<file path="src/rtl/pool_pkg.sv">
// pool_pkg: shared mode/state encodings and output-size helper for the pooling engine
package pool_pkg;
  typedef enum logic [1:0] {POOL_MAX = 2'd0, POOL_MIN = 2'd1, POOL_AVG = 2'd2} pool_mode_e;
  typedef enum logic [1:0] {IDLE, COMPUTE, DONE} pool_state_e;
  function automatic int out_dim(input int row_limit, input int win, input int stride);
    return (row_limit - win) / stride + 1;
  endfunction
endpackage

</file>
<file path="src/rtl/pool_window_acc.sv">
// pool_window_acc: running max/min/sum over one window, emitting the pooled value with the last element
module pool_window_acc import pool_pkg::*; #(
  parameter int DATA_W = 5,
  parameter int WIN = 3
) (
  input  logic              clk,
  input  logic              rst_n,
  input  logic              en,
  input  logic [1:0]        mode,
  input  logic [DATA_W-1:0] elem,
  input  logic              first,
  input  logic              last,
  output logic [DATA_W-1:0] result,
  output logic              res_valid
);
  localparam int SUM_W = DATA_W + $clog2(WIN * WIN + 1);
  localparam logic [SUM_W-1:0] AREA = SUM_W'(WIN * WIN);
  logic [SUM_W-1:0] acc_q, acc_d, init, base, ext, comb;
  logic is_min, is_avg;
  always_comb begin
    is_min = mode == POOL_MIN;
    is_avg = mode == POOL_AVG;
    init = is_min ? SUM_W'({DATA_W{1'b1}}) : '0;
    base = first ? init : acc_q;
    ext = SUM_W'(elem);
    comb = is_avg ? base + ext : is_min ? (ext < base ? ext : base) : (ext > base ? ext : base);
    acc_d = en ? (last ? init : comb) : acc_q;
    result = DATA_W'(is_avg ? comb / AREA : comb);
    res_valid = en && last;
  end
  always_ff @(posedge clk) begin
    if (!rst_n) acc_q <= '0;
    else acc_q <= acc_d;
  end
endmodule

</file>
<file path="src/rtl/pool_engine.sv">
// pool_engine: snapshots a square matrix and sweeps a WIN x WIN window at STRIDE into a pooled matrix
module pool_engine import pool_pkg::*; #(
  parameter int DATA_W = 5,
  parameter int ROW_LIMIT = 10,
  parameter int WIN = 3,
  parameter int STRIDE = 1,
  localparam int OUT_DIM = out_dim(ROW_LIMIT, WIN, STRIDE)
) (
  input  logic                                clk,
  input  logic                                rst_n,
  input  logic                                in_valid,
  output logic                                in_ready,
  input  logic [1:0]                          in_mode,
  input  logic [DATA_W*ROW_LIMIT*ROW_LIMIT-1:0] in_matrix,
  output logic                                out_valid,
  input  logic                                out_ready,
  output logic [DATA_W*OUT_DIM*OUT_DIM-1:0]   out_matrix,
  output logic                                busy
);
  localparam int IN_W = DATA_W * ROW_LIMIT * ROW_LIMIT;
  localparam int OUT_W = DATA_W * OUT_DIM * OUT_DIM;
  localparam int CW = $clog2(ROW_LIMIT + 1);
  localparam int IX_W = $clog2(IN_W);
  localparam int OX_W = $clog2(OUT_W);
  localparam logic [CW-1:0] ONE = 1;
  pool_state_e state_q, state_d;
  logic [IN_W-1:0] snap_q, snap_d;
  logic [OUT_W-1:0] out_q, out_d;
  logic [1:0] mode_q, mode_d;
  logic [CW-1:0] i_q, i_d, j_q, j_d, m_q, m_d, n_q, n_d;
  logic n_wrap, m_wrap, j_wrap, i_wrap, last_elem, sweep_done, accept, computing;
  logic [IX_W-1:0] elem_idx;
  logic [OX_W-1:0] out_idx;
  logic [DATA_W-1:0] elem, acc_res;
  logic acc_valid;
  assign n_wrap = n_q == CW'(WIN - 1);
  assign m_wrap = m_q == CW'(WIN - 1);
  assign j_wrap = j_q == CW'(OUT_DIM - 1);
  assign i_wrap = i_q == CW'(OUT_DIM - 1);
  assign last_elem = n_wrap && m_wrap;
  assign sweep_done = last_elem && j_wrap && i_wrap;
  assign accept = state_q == IDLE && in_valid;
  assign computing = state_q == COMPUTE;
  assign elem_idx = IX_W'(((int'(i_q) * STRIDE + int'(m_q)) * ROW_LIMIT + int'(j_q) * STRIDE + int'(n_q)) * DATA_W);
  assign out_idx = OX_W'((int'(i_q) * OUT_DIM + int'(j_q)) * DATA_W);
  assign elem = snap_q[elem_idx +: DATA_W];
  assign out_matrix = out_q;
  pool_window_acc #(.DATA_W(DATA_W), .WIN(WIN)) u_acc (
    .clk(clk),
    .rst_n(rst_n),
    .en(computing),
    .mode(mode_q),
    .elem(elem),
    .first(n_q == '0 && m_q == '0),
    .last(last_elem),
    .result(acc_res),
    .res_valid(acc_valid)
  );
  always_ff @(posedge clk) begin
    if (!rst_n) state_q <= IDLE;
    else state_q <= state_d;
  end
  always_comb begin
    state_d = state_q;
    if (accept) state_d = COMPUTE;
    if (computing && sweep_done) state_d = DONE;
    if (state_q == DONE && out_ready) state_d = IDLE;
  end
  always_comb begin
    in_ready = state_q == IDLE;
    out_valid = state_q == DONE;
    busy = state_q != IDLE;
  end
  always_comb begin
    snap_d = accept ? in_matrix : snap_q;
    mode_d = accept ? in_mode : mode_q;
    n_d = computing ? (n_wrap ? '0 : n_q + ONE) : state_q == IDLE ? '0 : n_q;
    m_d = computing ? (n_wrap ? (m_wrap ? '0 : m_q + ONE) : m_q) : state_q == IDLE ? '0 : m_q;
    j_d = computing ? (last_elem ? (j_wrap ? '0 : j_q + ONE) : j_q) : state_q == IDLE ? '0 : j_q;
    i_d = computing ? (last_elem && j_wrap ? (i_wrap ? '0 : i_q + ONE) : i_q) : state_q == IDLE ? '0 : i_q;
    out_d = out_q;
    if (acc_valid) out_d[out_idx +: DATA_W] = acc_res;
  end
  always_ff @(posedge clk) begin
    if (!rst_n) begin
      snap_q <= '0;
      mode_q <= '0;
      out_q <= '0;
      i_q <= '0;
      j_q <= '0;
      m_q <= '0;
      n_q <= '0;
    end else begin
      snap_q <= snap_d;
      mode_q <= mode_d;
      out_q <= out_d;
      i_q <= i_d;
      j_q <= j_d;
      m_q <= m_d;
      n_q <= n_d;
    end
  end
endmodule

</file>
<file path="config.mk">
export PLATFORM = ihp-sg13g2
export DESIGN_NAME = pool_engine
export DESIGN_NICKNAME = d
export VERILOG_FILES = /design/src/rtl/pool_pkg.sv /design/src/rtl/pool_window_acc.sv /design/src/rtl/pool_engine.sv
export SDC_FILE = /design/constraint.sdc
export NUM_CORES = 2
export LEC_CHECK = 0
export BUFFER_PORTS_ARGS = -buffer_cell sg13g2_buf_4
export CORE_MARGIN = 20
export CORE_UTILIZATION = 40
export DETAILED_ROUTE_END_ITERATION = 6
export PLACE_DENSITY = 0.57
export SLEW_MARGIN = 10
export SYNTH_ARGS = -nofsm -noshare
export SYNTH_HDL_FRONTEND = slang
export SYNTH_HIERARCHICAL = 1
export SYNTH_SLANG_ARGS = --single-unit
</file>
<file path="constraint.sdc">
create_clock -name clk -period 6.95 [get_ports clk]
set_input_delay 2.085 -clock clk [delete_from_list [all_inputs] [get_ports clk]]
set_output_delay 2.085 -clock clk [all_outputs]
set_load 0.02 [all_outputs]
</file>
==> key figures <==
Logic synthesis
  • Ys Warns: 4
  • Synth cell types: 45
  • Synth Area per Inst: 15.9 um^2
  • Leading area contributor after synthesis: dfrbpq_1
  • Most frequent cell after synthesis: nand2_1
  • #FFs+latches synth: approximately 850
  • Post-synth top area share: 39.2%
  • Post-Syn Instances: between 6,000 and 7,000
  • Sequential share of the synthesized area: a little under 40%
  • List of most frequent post-synthesis cells: nand2_1, a21oi_1, dfrbpq_1, mux2_1, buf_1
  • Mapped Area: approximately 0.11 mm^2
  • Top cells by area, synth: dfrbpq_1, mux4_1, nand2_1
  • Top FF cell, synth: dfrbpq_1

Die
  • Row cnt: 135
  • Core Region: about 0.26 mm^2
  • Tap cells: 0
  • Die area: 0.308 mm^2
  • IO Pins: 829
  • Die W: ~550 um
  • Initial core utilization: between 40% and 50%
  • Die Ht: roughly 550 um

Drt
  • Post-Route WL: 328,000 um
  • WL/cell: approximately 37 um
  • Vias: 56,000
  • DRC Markers: 0
  • DRT Pass-1 Iters: 5
  • Iteration-0 DRC Markers: slightly above 4,000
  • Vias per cell: about 6.3
  • Final ANT Viol Nets: 0

Placed design
  • PortBufs: 828
  • GP Congestion: between 0.5 and 0.6
  • DP HPWL: 277,000 um
  • Post-DP Area: ~0.12 mm^2
  • DP Worst Slack: -459 ps

Critical path
  • Worst endpoint required time: between 7000 and 8000 ps
  • Startpoint types: flip-flop
  • Most common cell on crit path: o21ai_1
  • Max stage delay cell, worst path: mux4_1
  • CP peak stage delay: 300 ps
  • Setup crit end kind: flip-flop
  • CP Class: reg -> reg
  • Crit Path Max Fanout: 8
  • CP arrival: ~7000 ps

STA
  • RSZ-0062 raised after global routing: yes
  • Final period util: 96.6%
  • Actual slew at the worst max-slew pin: between 700 and 800 ps
  • Worst Skew: approximately 34 ps
  • Fin. max-slew vios: 0
  • Final setup vio count: 0
  • Worst slew margin: 70.8%
  • Setup WS post-layout: approximately 240 ps
  • F_max: 0.149 GHz
  • Final Hold Vio Count: 0
  • Max-fanout violation count: 1
  • Minimum clock period: ~6700 ps

Clocking
  • Num CTS Buffers: approximately 120
  • Max Buffers Root-to-Sink: 3
  • CTS sink count: approximately 850
  • CTS Hold Bufs: 0
  • CTS tree: built
  • H-tree level count: 4
  • Clock Latency Late Sink: 390 ps
  • Reg clk slew, reported paths: ~30 ps
  • CTS Root Cell: buf_16

Power and ir drop
  • Worst VDD drop: ~5.4 mV
  • P_leak: 8890 nW
  • Net Sw Power: 2.64 mW
  • Reg power frac: between 50% and 60%
  • Logic gate share of total power: about 14%
  • Clk pwr share: ~33%
  • PD cells: roughly 99 mW/mm^2
  • Internal: 10.5 mW
  • Switching share of power: around a fifth

Status
  • Failing checks: max-fanout violations
  • Outcome: finished with violations

Final layout
  • Multi-input gate area: about 0.057 mm^2
  • Nets: approximately 9,300
  • Layout Area Growth over Synthesis: 25.0%
  • Flip-flop and latch area: about 0.042 mm^2
  • FILL cells: 15,200
  • Fraction of layout cells with a size suffix above 1: between 10 and 15%
  • Post-route design area: roughly 0.13 mm^2

GRT
  • Global-route wire length before repair: ~460,000 um
  • Vias in the first global route: about 56,000
  • Largest net degree at the start of global routing: 17
  • Grt total ovfl: 0
  • Total global routing track utilization: 13.2%
  • Antenna violations before repair: 3

Job
  • Max Cap Viol: 0

Hold path
  • Hold WC Path Type: reg -> reg
## timing repair
item | CTS | global route
hold endpoints to repair | 0 | 0
setup buffers | 13 | 118
resized for setup | 5 | 145
endpoints found under the setup margin | 247 | 316
pin swaps | 10 | 101
## power by group through the flow
| stage | clock [mW] | combinational, mW | sequential (mW) |
|---|---|---|---|
| 2_1_floorplan | 0 | 1.24 | 6.94 |
| 3_3_place_gp | 0 | 1.81 | 7.01 |
| 5_1_grt | 4.44 | 2.04 | 6.98 |
| 3_5_place_dp | 0 | 1.82 | 7.02 |
| 6_report | 4.25 | 1.89 | 6.96 |
| 4_1_cts | 4.27 | 1.84 | 6.96 |
## final cells by class
cell class	count	area share, %
multi-input cells	5016	43.0
flip-flops and latches	849	31.4
repair buffers	1900	16.1
tie cells	849	4.65
clock buffers	130	4.45
inverters	83	0.353
clock inverters	1	0.00411
diodes	1	0.00411
## worst max-delay path: cells and delay by family, from the launching register on
| family | cells | cell delay [ps] |
|---|---|---|
| DFF | 1 | 230 |
| muxes | 2 | 560 |
| and+or+nand+nor | 13 | 1350 |
| buffers and inverters | 15 | 1810 |
| AOI/OAI and AO/OA | 21 | 2300 |
| xor gates and xnor gates | 2 | 290 |
## flip-flops by register name, summed over array words and instances (netlist names)
| name | count |
|---|---|
| i_q | 4 |
| j_q | 4 |
| m_q | 4 |
| mode_q | 2 |
| n_q | 4 |
| out_matrix | 320 |
| snap_q | 500 |
| state_q | 2 |
| u_acc/acc_q | 9 |
## layout by cell type (no fill, tap or decap), drive strengths merged, types with 89 or more instances in the layout
cell type,count
nor2,411
nand2b,103
a22oi,89
mux2,507
buf,2030
mux4,293
nand3,105
dfrbpq,849
a21oi,912
nand2,1464
and2,135
nor3,179
tiehi,849
o21ai,354
## metal layers
| metal | part of all wire [%] | global-route usage [%] | wire, um |
|---|---|---|---|
| Metal2 | 50 | 32.0 | 165000 |
| Metal3 | 44 | 21.2 | 145000 |
| Metal4 | 5.2 | 0.711 | 16900 |
| Metal5 | 0.11 | 0.0141 | 350 |
## logic make-up (layout without fill, tap and decap cells)
| group | count (synthesis) | after routing | share of synthesized area [%] |
|---|---|---|---|
| compound gates | 1435 | 1435 | 12.8 |
| flops | 849 | 849 | 39.2 |
| simple gates | 2705 | 2705 | 20.5 |
| buf+inv | 801 | 2114 | 7.18 |
| other cells | 2 | 850 | 0.0137 |
| mux | 800 | 800 | 19.2 |
| xor+xnor | 76 | 76 | 1.04 |
## through the flow
step	power (mW)	cells	setup TNS [ps]	hold WS [ps]	util, %
2_1_floorplan	8.18	7515	0	277	-
3_3_place_gp	8.83	8568	-15490	291	47.5
3_5_place_dp	8.84	8568	-56060	288	47.5
4_1_cts	13.1	8712	0	295	49.8
5_1_grt	13.5	8828	-3820	315	50.5
6_report	13.1	8829	0	294	50.5
## worst paths after layout
path                           startpoint                      endpoint  slack (ps)  cells after the start
min reg2reg  out_matrix[211]$_SDFFE_PN0P_  out_matrix[211]$_SDFFE_PN0P_         290                      2
max reg2reg           i_q[1]$_SDFFE_PN0P_   out_matrix[44]$_SDFFE_PN0P_         240                     53
max                   i_q[1]$_SDFFE_PN0P_   out_matrix[44]$_SDFFE_PN0P_         240                     53
min          out_matrix[211]$_SDFFE_PN0P_  out_matrix[211]$_SDFFE_PN0P_         290                      2
No activity file was read; power rests on OpenSTA's default activity.
